### src/rtl/dram_seq.sv
// dram_seq: DRAM cycle sequencer for one two-bank memory controller.
// Takes single-word read/write requests, sequences RAS/CAS phases, keeps a
// page open between accesses (PAGE=1) and inserts CAS-before-RAS refresh.
//
// Ports
//   clk, res           clock, synchronous active-high reset
//   req/write/bank/row request (held until ack), direction, bank, row
//   ack                one-cycle pulse on the last CAS cycle
//   busy               high whenever not IDLE
//   on[1:0]            one-hot RAS-on strobe for the opened bank
//   roffl              active-low RAS-off strobe for the open bank
//   allonl/alloffl     active-low all-bank RAS on/off strobes (refresh)
//   casl, colsel, wel  CAS, row/column address mux, write enable
module dram_seq #(
   parameter int TRCD   = 2,
   parameter int TCAS   = 2,
   parameter int TRP    = 2,
   parameter int TRAS   = 3,
   parameter int REFDIV = 256,
   parameter bit PAGE   = 1'b1
) (
   input  logic       clk,
   input  logic       res,
   input  logic       req,
   input  logic       write,
   input  logic       bank,
   input  logic [8:0] row,
   output logic       ack,
   output logic       busy,
   output logic [1:0] on,
   output logic       roffl,
   output logic       allonl,
   output logic       alloffl,
   output logic       casl,
   output logic       colsel,
   output logic       wel
);

   localparam int MAXP = (TRCD > TCAS ? TRCD : TCAS) > (TRP > TRAS ? TRP : TRAS) ?
                         (TRCD > TCAS ? TRCD : TCAS) : (TRP > TRAS ? TRP : TRAS);
   localparam int CW = $clog2(MAXP + 1);
   localparam int RW = $clog2(REFDIV);

   typedef enum logic [2:0] {IDLE, PRE, ROW, RCD, CAS, RCAS, RRAS, RPRE} state_t;
   // Where a precharge goes when it finishes.
   typedef enum logic [1:0] {PX_ROW, PX_RCAS, PX_IDLE} pre_exit_t;

   state_t         state, nxt;
   pre_exit_t      pre_exit, pre_exit_d;
   logic [CW-1:0]  cnt;
   logic [RW-1:0]  ref_cnt;
   logic           pending, page_open, open_bank, lat_write, lat_bank, accept;
   logic [8:0]     open_row, lat_row;
   logic           last, ref_tc;

   // Phase-counter load value: cycles spent in the state, minus one.
   function automatic logic [CW-1:0] ld(input state_t s);
      case (s)
         PRE, RPRE: ld = CW'(TRP - 1);
         RCD:       ld = CW'(TRCD - 1);
         CAS:       ld = CW'(TCAS - 1);
         RRAS:      ld = CW'(TRAS - 1);
         default:   ld = '0;
      endcase
   endfunction

   assign last   = (cnt == '0);
   assign ref_tc = (ref_cnt == RW'(REFDIV - 1));

   always_comb begin
      nxt        = state;
      pre_exit_d = pre_exit;
      accept     = 1'b0;
      case (state)
         IDLE: begin
            if (pending) begin
               // refresh beats a simultaneous request; req stays held
               if (page_open) begin
                  nxt        = PRE;
                  pre_exit_d = PX_RCAS;
               end else begin
                  nxt = RCAS;
               end
            end else if (req) begin
               accept = 1'b1;
               if (page_open && bank == open_bank && row == open_row) begin
                  nxt = CAS;
               end else if (page_open) begin
                  nxt        = PRE;
                  pre_exit_d = PX_ROW;
               end else begin
                  nxt = ROW;
               end
            end
         end
         PRE: if (last) begin
            case (pre_exit)
               PX_RCAS: nxt = RCAS;
               PX_IDLE: nxt = IDLE;
               default: nxt = ROW;
            endcase
         end
         ROW:  nxt = RCD;
         RCD:  if (last) nxt = CAS;
         CAS:  if (last) begin
            if (PAGE) begin
               nxt = IDLE;
            end else begin
               // closed-page mode: precharge right after the access
               nxt        = PRE;
               pre_exit_d = PX_IDLE;
            end
         end
         RCAS: nxt = RRAS;
         RRAS: if (last) nxt = RPRE;
         RPRE: if (last) nxt = IDLE;
         default: nxt = IDLE;
      endcase
   end

   always_ff @(posedge clk) begin
      if (res) begin
         state     <= IDLE;
         pre_exit  <= PX_ROW;
         cnt       <= '0;
         ref_cnt   <= '0;
         pending   <= 1'b0;
         page_open <= 1'b0;
         open_bank <= 1'b0;
         open_row  <= '0;
         lat_write <= 1'b0;
         lat_bank  <= 1'b0;
         lat_row   <= '0;
      end else begin
         state    <= nxt;
         pre_exit <= pre_exit_d;
         if (nxt != state)  cnt <= ld(nxt);
         else if (!last)    cnt <= cnt - 1'b1;

         ref_cnt <= ref_tc ? '0 : ref_cnt + 1'b1;
         // saturating: a terminal count while pending is simply absorbed
         if (ref_tc)              pending <= 1'b1;
         else if (state == RCAS)  pending <= 1'b0;

         if (accept) begin
            lat_write <= write;
            lat_bank  <= bank;
            lat_row   <= row;
         end
         if (state == ROW) begin
            page_open <= 1'b1;
            open_bank <= lat_bank;
            open_row  <= lat_row;
         end
         if (state == PRE || state == RPRE) page_open <= 1'b0;
      end
   end

   // Moore outputs; first-cycle strobes key off the freshly loaded counter.
   assign ack     = (state == CAS) && last;
   assign busy    = (state != IDLE);
   assign on      = (state == ROW) ? (lat_bank ? 2'b10 : 2'b01) : 2'b00;
   assign roffl   = !((state == PRE)  && cnt == CW'(TRP - 1));
   assign allonl  = !((state == RRAS) && cnt == CW'(TRAS - 1));
   assign alloffl = !((state == RPRE) && cnt == CW'(TRP - 1));
   assign casl    = !(state == CAS || state == RCAS || state == RRAS);
   assign colsel  = (state == CAS);
   assign wel     = !((state == CAS) && lat_write);

endmodule

### config.mk
export PLATFORM = asap7
export DESIGN_NAME = dram_seq
export DESIGN_NICKNAME = d
export VERILOG_FILES = /design/src/rtl/dram_seq.sv
export SDC_FILE = /design/constraint.sdc
export NUM_CORES = 1
export LEC_CHECK = 0
export BUFFER_PORTS_ARGS = -buffer_cell BUFx4_ASAP7_75t_R
export CAP_MARGIN = 5
export CORE_ASPECT_RATIO = 2
export CORE_MARGIN = 1
export CORE_UTILIZATION = 63
export CORNER = BC
export CTS_CLUSTER_SIZE = 16
export DETAILED_ROUTE_END_ITERATION = 10
export PLACE_DENSITY = 0.86
export SYNTH_ARGS = -nofsm -noshare
export SYNTH_HDL_FRONTEND = slang
export SYNTH_SLANG_ARGS = --single-unit
### constraint.sdc
# times in ps, capacitances in fF
create_clock -name clk -period 390 [get_ports clk]
set_clock_uncertainty 10 [all_clocks]
set_input_delay 58.5 -clock clk [delete_from_list [all_inputs] [get_ports clk]]
set_output_delay 58.5 -clock clk [all_outputs]
set_load 2 [all_outputs]
== Yosys cells after proc, flatten, opt, wreduce, memory -nomap -nowiden ==
Index checks and enable logic that the tools add are counted.
Cells by class
  $add $sub $neg: 2
  eq/ne operators: 22
  muxes and demuxes: 26
  reductions and logical operators: 25
Operators with widths (number)
  2-to-1 mux 3 bit: 8
  == test 3 bit (second input constant): 7
  case mux 3 bit (7 select lines): 1
  2-to-1 mux 2 bit: 10
  == test 3 x 2 -> 1 bit (second input constant): 3
  == test 9 bit: 1
  adder 8 x 1 -> 8 bit (second input constant): 1
  == test 8 bit (second input constant): 1
  logical AND 1 bit: 7
  == test 3 x 1 -> 1 bit (second input constant): 2
  case mux 3 bit (2 select lines): 1
  OR reduction 2 bit: 3
  logical NOT 1 bit: 5
  2-to-1 mux 1 bit: 5
  == test 2 x 1 -> 1 bit (second input constant): 2
  == test 2 bit (second input constant): 2
  case mux 2 bit (2 select lines): 1
  AND reduction 4 bit: 1
  nonzero test 2 bit: 2
  OR reduction 4 bit: 1
  logical NOT 3 bit: 1
  logical OR 1 bit: 3
  inequality test 3 bit: 1
  nonzero test 3 bit: 1
  5 further kinds: 5
Word-level totals
  flip-flop bits (word level): 38
  input bits: 14
  output and inout port bits: 10
  logic and storage cells: 86

== Depth between registers and ports, before layout ==
Gate-level depths: netlist of run 1.
  word-level depth: 11
  depth in mapped cells: 7
  gate-level depth less buffers: 6

== Worst setup path before layout of run 1 ==
OpenSTA, ideal clock, no wires.
  path type: input to register
  start point: in row[4]
  end point: reg cnt[0]
  library setup time: 15.4 ps
  arrival time: 192.8 ps
  data required time: 364.6 ps
  setup slack: 171.8 ps
  cell stages on the path: 6
  buffers on the path: 0
  cells stage by stage: XNOR2x2 > OR3x1 > OR4x1 > AOI21x1 > OA31x2 > AO32x1
On the way
  longest elaborated chain between the ends: 10
  elaborated cells between the ends (all ways): 16
  those cells by class: 8 x eq/ne; 6 x mux; 2 x reduce/logical
Ends and longest elaborated chain
  from (decl): RTL line 27  | input logic [8:0] row,
  == test 9 bit (*): RTL line 86  | if (page_open && bank == open_bank && row == open_row) begin
  logical AND 1 bit (*): RTL line 86
  2-to-1 mux 3 bit (*): RTL line 86
  2-to-1 mux 3 bit (*): RTL line 84  | end else if (req) begin
  2-to-1 mux 3 bit (*): RTL line 76  | if (pending) begin
  case mux 3 bit (7 select lines) (*): RTL line 74  | case (state)
  == test 3 bit, or another cell as far along: RTL line 58  | case (s)
  OR reduction 4 bit (no line)
  case mux 2 bit (2 select lines): RTL line 58
  2-to-1 mux 2 bit: RTL line 137  | if (nxt != state) cnt <= ld(nxt);
  to (signal assigned): RTL line 137
  to (signal assigned): RTL line 138  | else if (!last) cnt <= cnt - 1'b1;
  to (decl): RTL line 50  | logic [CW-1:0] cnt;
Every way passes the cells marked *; elsewhere a longest branch is shown, timed or not.
A chain may end at the register's enable or synchronous reset.

== Final worst setup path of run 1 ==
  start point: reg state[1]
  end point: out on[0]
On the way
  longest elaborated chain between the ends: 2
Ends and longest elaborated chain
  from (decl): RTL line 48  | state_t state, nxt;
  from (signal assigned): RTL line 135  | state <= nxt;
  == test 3 x 2 -> 1 bit: RTL line 162  | assign on = (state == ROW) ? (lat_bank ? 2'b10 : 2'b01) : 2'b00;
  2-to-1 mux 2 bit: RTL line 162
  to (decl): RTL line 30  | output logic [1:0] on,
No other way between the ends.

==> results.json, run 1 <==
{
  "finalWorstSetupSlack_ps": 70.0,
  "ant_nets": 0,
  "fmax_ghz": 3.13,
  "synth_flop_cell": "DFFHQNx1",
  "status": "finished, final reports clean",
  "crit_cells": 4,
  "worst-path-buf-inv": 2,
  "boundaryPins": 24,
  "crit_start": "state[1]",
  "crit_arrival_ps": 251,
  "row_count": 34,
  "dp_cells": 291,
  "die_h_um": 11.5,
  "holdCritPathClass": "in2reg",
  "avgSynthCellArea_um2": 0.133,
  "synthAdderAreaFrac": 0,
  "core_um2": 43.1,
  "yosys.area_share.xor_xnor": 0.0879,
  "finalSetupViolCount": 0,
  "synth_top_cells_by_area": "DFFHQNx1 38%, OA211x2 9.0%, NAND2x1 7.1%, XNOR2x1 4.3%, AND2x2 3.7%",
  "htree_levels": 2,
  "grt-ovfl-total": 0,
  "drt_pre_antenna_iters": 2,
  "required_ps": 322,
  "cts.sink_count": 37,
  "wl_per_cell_um": 1.66,
  "synth_largest_area_cell": "DFFHQNx1",
  "cts_inserted_buffers": 5,
  "place_ws_ps": 120,
  "p_per_area_mw_per_mm2": 18000,
  "vias_per_cell": 6.29,
  "critPathKind": "reg2out",
  "synthCells": 214,
  "worst-r2r-cell-count": 6,
  "min_period_ps": 320,
  "synth_compound_area_frac": 0.230,
  "clk_pin_slew_worst_paths_ps": 30,
  "rrSetupSlack_ps": 131,
  "hold_violations": 0,
  "netlist-cell-type-count": 30,
  "portBuffers": 23,
  "ys_warn_count": 1,
  "peakVddDrop_mv": 5.40,
  "r2r-start": "state[2]",
  "synth-seq-cells": 37,
  "final_common_cell": "DFFHQNx1",
  "place.gp.congestion": 0.504,
  "r2r-end": "cnt[1]",
  "ys_seq_area_frac": 0.378,
  "final_cells": 299,
  "hpwl_um": 386,
  "grt_max_degree": 31,
  "finalInstanceArea_um2": 32.3,
  "worst_slew_pin_slew_ps": 133,
  "cts_root_buf": "BUFx2",
  "final_cell_mix": "37 x DFFHQNx1, 23 x NAND2x1, 23 x BUFx4",
  "remaining_drc_errors": 0,
  "clk_latency_ps": 40,
  "vias": 1880,
  "worstPathCellList": "INVx1 -> AND3x1 -> AND2x2 -> BUFx4",
  "clockBufferDepth": 2,
  "netlist.area_leader.share": 0.378,
  "slowest_delay_ps": 68,
  "nets": 244,
  "critPathMaxFanout": 14,
  "relSlewSlack": 0.585,
  "n_antenna_cell": 0,
  "start_util": 0.662,
  "async_flop_share": 0,
  "cp_slowest_cell": "DFFHQNx1",
  "area_growth_pct": 13.2,
  "power.leakage_nw": 20.3,
  "die_w_um": 6.76,
  "cts_tree": "built",
  "die-area_um2": 77.8,
  "rsz0062_at_grt": "no",
  "crit_end": "on[0]",
  "crit_path_end_kind": "primary output",
  "post_route_cells_drive_above_1_share": 0.368,
  "synth_comb_area_leader": "simple AND/OR/NAND/NOR gates",
  "cts-resized-gates": 0,
  "cap_violations": 0,
  "drt-total-wl_um": 497,
  "cp-start-kind": "flip-flop",
  "grt_usage": 0.0829,
  "critPathTopFamily": "simple AND/OR/NAND/NOR gates",
  "placed_cell_area_um2": 31.7,
  "tns_ps": 0,
  "postCtsSetupBuffers": 0,
  "synth.cell_area_um2": 28.5,
  "grt_pass1_vias": 1902,
  "yosys.area_share.simple": 0.232,
  "finish.utilization": 0.749,
  "syn_nets": 228,
  "cts_hold_buffers": 0,
  "drtIter0Drc": 48,
  "grt_pass1_wl_um": 837,
  "slew_viol_final": 0,
  "period_share": 0.820
}
-- worst reg2reg max path: stages (launching register included) --
cell      delay, ps
DFFHQNx1         73
INVx1            34
OA211x2          30
AO221x1          25
AO32x1           32
OR5x1            38
AOI21x1          10
-- area by class of cell --
type / count / area, um2
Tap cell: 68 / 1.98
Clock buffer: 5 / 0.365
Sequential cell: 37 / 10.8
Multi-Input combinational cell: 144 / 15.7
Timing Repair Buffer: 23 / 2.35
Fill cell: 227 / 10.8
Clock inverter: 3 / 0.262
Inverter: 19 / 0.831
-- metal layers --
metal / vias to the layer above / routed length [um] / global-route usage
M7: - / 0 / 0
M6: 0 / 0 / 0
M5: 0 / 16 / 0.0275
M4: 17 / 30 / 0.0209
M3: 89 / 288 / 0.194
M2: 1013 / 162 / 0.153
M1: 761 / - / -
-- cells in the mapped netlist, types with 7 or more instances --
| cell | n |
|---|---|
| NAND2x1 | 23 |
| AO21x1 | 11 |
| OR3x1 | 11 |
| DFFHQNx1 | 37 |
| AND3x1 | 8 |
| BUFx2 | 10 |
| OA21x2 | 7 |
| INVx1 | 19 |
| AND2x2 | 12 |
| XNOR2x1 | 7 |
| OA211x2 | 22 |
-- sequential cells by signal (all words and copies together) (netlist names) --
name / flops
lat_row: 9
open_row: 9
ref_cnt: 8
state: 3
cnt: 2
lat_bank: 1
lat_write: 1
open_bank: 1
page_open: 1
pending: 1
pre_exit: 1
-- how the worst min path moves through the flow --
stage,start,to,slack (ps),depth (start not counted)
global route,res,cnt[1],19,2
global placement,ref_cnt[4],ref_cnt[4],35,2
finish,res,cnt[1],21,2
CTS,res,pre_exit[0],20,2
floorplan,ref_cnt[4],ref_cnt[4],34,2
detailed placement,ref_cnt[4],ref_cnt[4],36,2
-- metrics by stage --
stage / power, mW / hold slack [ps]
after global routing: 0.598 / 19.1
after global placement: 0.501 / 34.7
after CTS: 0.581 / 20.3
after detailed placement: 0.507 / 35.6
final: 0.582 / 21.1
after floorplan: 0.478 / 33.8
-- report_power, final --
group          internal [mW]  switching [mW]  total, mW
clock                 0.0230          0.0555     0.0785
combinational          0.138           0.118      0.256
sequential             0.204          0.0435      0.247
-- cell families after synthesis --
kind of cell	Yosys count
xor+xnor	15
flops	37
simple gates	72
buf+inv	33
compound gates	57
Note: power is estimated with default switching activity, not from simulation.
==> run 2, diff against run 1 <==
--- a/config.mk
+++ b/config.mk
@@ -9,11 +9,11 @@
 export CAP_MARGIN = 5
 export CORE_ASPECT_RATIO = 2
 export CORE_MARGIN = 1
-export CORE_UTILIZATION = 63
+export CORE_UTILIZATION = 53
 export CORNER = BC
 export CTS_CLUSTER_SIZE = 16
 export DETAILED_ROUTE_END_ITERATION = 10
-export PLACE_DENSITY = 0.86
+export PLACE_DENSITY = 0.78
 export SYNTH_ARGS = -nofsm -noshare
 export SYNTH_HDL_FRONTEND = slang
 export SYNTH_SLANG_ARGS = --single-unit
==> constraint.sdc (replaced) <==
# times in ps, capacitances in fF
create_clock -name clk -period 290 [get_ports clk]
set_clock_uncertainty 10 [all_clocks]
set_input_delay 43.5 -clock clk [delete_from_list [all_inputs] [get_ports clk]]
set_output_delay 43.5 -clock clk [all_outputs]
set_load 2 [all_outputs]
==> run 2 against run 1 <==
Compared with the run above:
- final area up 4.1%
- worst setup slack lost 24 ps
- combinational power grew 43%
- non-clock buffer count up 5
- first-iteration DRC count grew 60%
- utilization down 11 points
- final cell count grew 4.3%
- sequential power is 28% higher
- via count rose by 1.8%
- worst hold slack worse by 14 ps
==> results.json, run 2 (synthesis results as in run 1) <==
{
  "drt-total-wl_um": 475,
  "place_ws_ps": 62.9,
  "die_h_um": 12.4,
  "cp-start-kind": "flip-flop",
  "cts_inserted_buffers": 5,
  "p_int_uw": 582,
  "p_per_area_mw_per_mm2": 25700,
  "p_clk_frac": 0.211,
  "cts_hold_buffers": 0,
  "required_ps": 237,
  "final_cells": 312,
  "status": "finished, final reports clean",
  "nets": 249,
  "drt_pre_antenna_iters": 3,
  "core_um2": 52.6,
  "fin_hold_ws_ps": 7.53,
  "finalWorstSetupSlack_ps": 46.3,
  "slew_viol_final": 0,
  "grt-ovfl-total": 0,
  "cts-resized-gates": 0,
  "clockBufferDepth": 2,
  "hold_violations": 0,
  "placed_cell_area_um2": 32.3,
  "remaining_drc_errors": 0,
  "dr_wl_m4_um": 32,
  "place.gp.congestion": 0.501,
  "dp_cells": 304,
  "power_uw": 865,
  "crit_path_end_kind": "primary output",
  "wl_m3_um": 252,
  "critPathMaxFanout": 11,
  "min_period_ps": 244,
  "final_common_cell": "DFFHQNx1",
  "pwr-share-comb": 0.423,
  "finish.utilization": 0.639,
  "cts_tree": "built",
  "row_count": 38,
  "final_cell_mix": "37 x DFFHQNx1, 23 x NAND2x1, 23 x BUFx4",
  "postCtsSetupBuffers": 0,
  "rrSetupSlack_ps": 64,
  "multi_input_area_um2": 15.7,
  "crit_arrival_ps": 190,
  "seqPwrFrac": 0.365,
  "worst_slew_pin_slew_ps": 125,
  "grt_max_degree": 31,
  "hpwl_um": 357,
  "critPathKind": "reg2out",
  "power.leakage_nw": 21.6,
  "dr.max_layer_used": "M5",
  "ant_nets": 0,
  "holdCritPathClass": "in2reg",
  "cts.sink_count": 37,
  "n_fill_cell": 265,
  "die_w_um": 7.19,
  "regArea_um2": 10.8,
  "largest_registers": "lat_row: 9 flops, open_row: 9 flops, ref_cnt: 8 flops",
  "clk_pin_slew_worst_paths_ps": 26,
  "switchingPower_uw": 283,
  "clk_latency_ps": 39,
  "fmax_ghz": 4.10,
  "vias_per_cell": 6.13,
  "cap_violations": 0,
  "grt_usage": 0.0704,
  "drtIter0Drc": 77,
  "finalInstanceArea_um2": 33.6,
  "grt_pass1_vias": 1864,
  "sw_frac_of_total": 0.328,
  "htree_levels": 2,
  "vias": 1913,
  "boundaryPins": 24,
  "relSlewSlack": 0.608,
  "wl_per_cell_um": 1.52,
  "die-area_um2": 89.0,
  "wirelength_m2_um": 176,
  "period_share": 0.840,
  "rsz0062_at_grt": "no",
  "grt_pass1_wl_um": 812,
  "cts_root_buf": "BUFx2",
  "tns_ps": 0,
  "post_route_cells_drive_above_1_share": 0.381,
  "finalSetupViolCount": 0,
  "portBuffers": 23,
  "peakVddDrop_mv": 11.1,
  "start_util": 0.542,
  "area_growth_pct": 17.8,
  "n_antenna_cell": 0
}
## run 2: cell types whose count changed in the layout (fill, tap and decap cells not counted)
cell    change
BUFx12      +2
BUFx24      +1
BUFx3       +5
INVx3       -2
INVx6       -1
## run 2: cell type report
class,instances,share of cell area
Clock buffer,8,0.0377
Inverter,19,0.0247
Multi-Input combinational cell,144,0.468
Sequential cell,37,0.321
Tap cell,76,0.0659
Timing Repair Buffer,28,0.0829
## run 2: power by group through the flow
stage               registers, mW  logic [mW]  clock network, mW
floorplan                   0.319       0.324                  0
global placement            0.324       0.361                  0
detailed placement          0.324       0.363                  0
CTS                         0.316       0.365              0.185
global route                0.319       0.382              0.190
finish                      0.316       0.366              0.183
## run 2: metal layers
layer | vias to the layer above | GRT usage
M1 | 773 | -
M4 | 18 | 0.0233
M5 | 0 | 0.0236
M3 | 77 | 0.142
M2 | 1045 | 0.155
M7 | - | 0
M6 | 0 | 0
## run 2: worst max-delay path: stages, from the launching register on
cell	delay, ps
DFFHQNx1	47
BUFx3	25
OR3x1	43
NOR2x1	12
BUFx4	21
## run 2: worst paths after layout
kind | from | to | cells after the start
max | state[1] | on[1] | 4
min | res | pre_exit[0] | 2
max reg2reg | cnt[0] | cnt[1] | 6
min reg2reg | ref_cnt[2] | ref_cnt[2] | 2
==> run 3, diff against run 2 <==
--- a/config.mk
+++ b/config.mk
@@ -9,11 +9,11 @@
 export CAP_MARGIN = 5
 export CORE_ASPECT_RATIO = 2
 export CORE_MARGIN = 1
-export CORE_UTILIZATION = 53
+export CORE_UTILIZATION = 58
 export CORNER = BC
 export CTS_CLUSTER_SIZE = 16
 export DETAILED_ROUTE_END_ITERATION = 10
-export PLACE_DENSITY = 0.78
+export PLACE_DENSITY = 0.8
 export SYNTH_ARGS = -nofsm -noshare
 export SYNTH_HDL_FRONTEND = slang
 export SYNTH_SLANG_ARGS = --single-unit
==> constraint.sdc (replaced) <==
# times in ps, capacitances in fF
create_clock -name clk -period 250 [get_ports clk]
set_clock_uncertainty 10 [all_clocks]
set_input_delay 37.5 -clock clk [delete_from_list [all_inputs] [get_ports clk]]
set_output_delay 37.5 -clock clk [all_outputs]
set_load 2 [all_outputs]
==> run 3 against run 2 <==
Compared with the run above:
- wire length grew 3.8%
- worst hold slack gained 3.7 ps
- clock power shrank 25%
- combinational power grew 19%
- die area shrank 6.8%
- sequential cell count is the same
==> results.json, run 3 (synthesis results as in run 1) <==
{
  "row_count": 36,
  "ant_nets": 0,
  "n_fill_cell": 293,
  "r2r-start": "state[0]",
  "finalSetupViolCount": 0,
  "worst-r2r-cell-count": 6,
  "place.gp.congestion": 0.497,
  "boundaryPins": 24,
  "cts.sink_count": 37,
  "clk_latency_ps": 40,
  "vias": 1916,
  "postCtsSetupBuffers": 0,
  "die-area_um2": 82.9,
  "crit_arrival_ps": 193,
  "regArea_um2": 10.8,
  "period_share": 0.963,
  "multi_input_area_um2": 15.7,
  "cts_root_buf": "BUFx2",
  "fmax_ghz": 4.15,
  "wl_per_cell_um": 1.57,
  "cts_tree": "built",
  "min_to": "lat_write",
  "wl_m3_um": 282,
  "tns_ps": 0,
  "drtIter0Drc": 71,
  "final_common_cell": "DFFHQNx1",
  "min_from": "write",
  "grt_max_degree": 20,
  "crit_path_end_kind": "primary output",
  "min_period_ps": 241,
  "cap_violations": 0,
  "area_growth_pct": 17.4,
  "vias_per_cell": 6.10,
  "clk_pin_slew_worst_paths_ps": 26,
  "rsz0062_at_grt": "no",
  "power_uw": 944,
  "dr_wl_m4_um": 25,
  "peakVddDrop_mv": 9.31,
  "nets": 255,
  "power.leakage_nw": 21.6,
  "rrSetupSlack_ps": 34,
  "slew_viol_final": 0,
  "critPathKind": "reg2out",
  "required_ps": 203,
  "r2r-end": "cnt[0]",
  "dr.max_layer_used": "M5",
  "drt-total-wl_um": 493,
  "final_cell_mix": "36 x DFFHQNx1, 23 x NAND2x1, 23 x BUFx4",
  "remaining_drc_errors": 0,
  "drt_pre_antenna_iters": 3,
  "htree_levels": 2,
  "grt_usage": 0.0788,
  "worst_slew_pin_slew_ps": 69.5,
  "hpwl_um": 386,
  "hold_violations": 0,
  "clockBufferDepth": 2,
  "start_util": 0.597,
  "status": "finished, final reports clean",
  "die_h_um": 11.9,
  "min_path_cells": 2,
  "crit_start": "state[1]",
  "grt_pass1_vias": 1904,
  "wirelength_m2_um": 162,
  "core_um2": 47.8,
  "n_antenna_cell": 0,
  "cts_inserted_buffers": 5,
  "largest_registers": "lat_row: 9 flops, open_row: 9 flops, ref_cnt: 8 flops",
  "die_w_um": 6.96,
  "portBuffers": 23,
  "post_route_cells_drive_above_1_share": 0.405,
  "cp-start-kind": "flip-flop",
  "relSlewSlack": 0.783,
  "p_per_area_mw_per_mm2": 28200,
  "holdCritPathClass": "in2reg",
  "critPathMaxFanout": 12,
  "grt_pass1_wl_um": 823,
  "grt-ovfl-total": 0
}
[run 3: cell types whose count changed in the layout (fill, tap and decap cells not counted)]
cell	previous run	this run
INVx3	0	2
BUFx12	2	1
BUFx2	5	6
DFFHQNx2	0	1
BUFx24	1	0
OR3x1	11	10
OR3x2	0	1
DFFHQNx1	37	36
BUFx3	5	10
[run 3: worst max path at each step]
stage | endpoint | slack (ps)
after global routing | on[0] | 2
final | on[0] | 9
after CTS | on[0] | 3
after floorplan | cnt[1] | 39
after detailed placement | cnt[0] | 28
after global placement | cnt[0] | 27
[run 3: critical path, cell delays in order, from the launching register on]
cell and delay (ps):
DFFHQNx2 60, INVx1 15, BUFx3 20, AND3x1 22
AND2x2 18, BUFx4 19
[run 3: final cells by class]
class / instances / area share
timing repair buffer: 34 / 0.0983
inverter: 19 / 0.0248
clock inverter: 2 / 0.00435
clock buffer: 6 / 0.0178
sequential: 37 / 0.322
multi-input combinational: 144 / 0.470
tap: 72 / 0.0627
[run 3: per-stage QoR]
step / utilization / area, um2 / setup slack, ps / hold WS, ps / instances
finish: 0.701 / 33.5 / 9.24 / 11.3 / 314
global route: 0.701 / 33.5 / 1.92 / 8.29 / 314
CTS: 0.701 / 33.5 / 2.88 / 10.0 / 314
detailed placement: 0.684 / 32.7 / 27.8 / 35.1 / 305
global placement: 0.684 / 32.7 / 27.3 / 34.8 / 305
floorplan: - / 28.5 / 39.5 / 33.8 / 214
[run 3: power breakdown]
group          internal (mW)  switching (mW)  total, mW
sequential             0.319          0.0539      0.372
combinational          0.232           0.202      0.434
clock                 0.0585          0.0786      0.137
[run 3: repair_timing]
item,4_1_cts,5_1_grt
hold endpoints to repair,1,0
hold buffers,1,0
gates resized for setup,0,2
setup endpoints to repair,0,2
[run 3: metal layers]
metal,up-vias,track usage
M3,94,0.184
M6,0,0
M1,784,-
M4,23,0.0229
M2,1015,0.135
M5,0,0.0379
M7,-,0
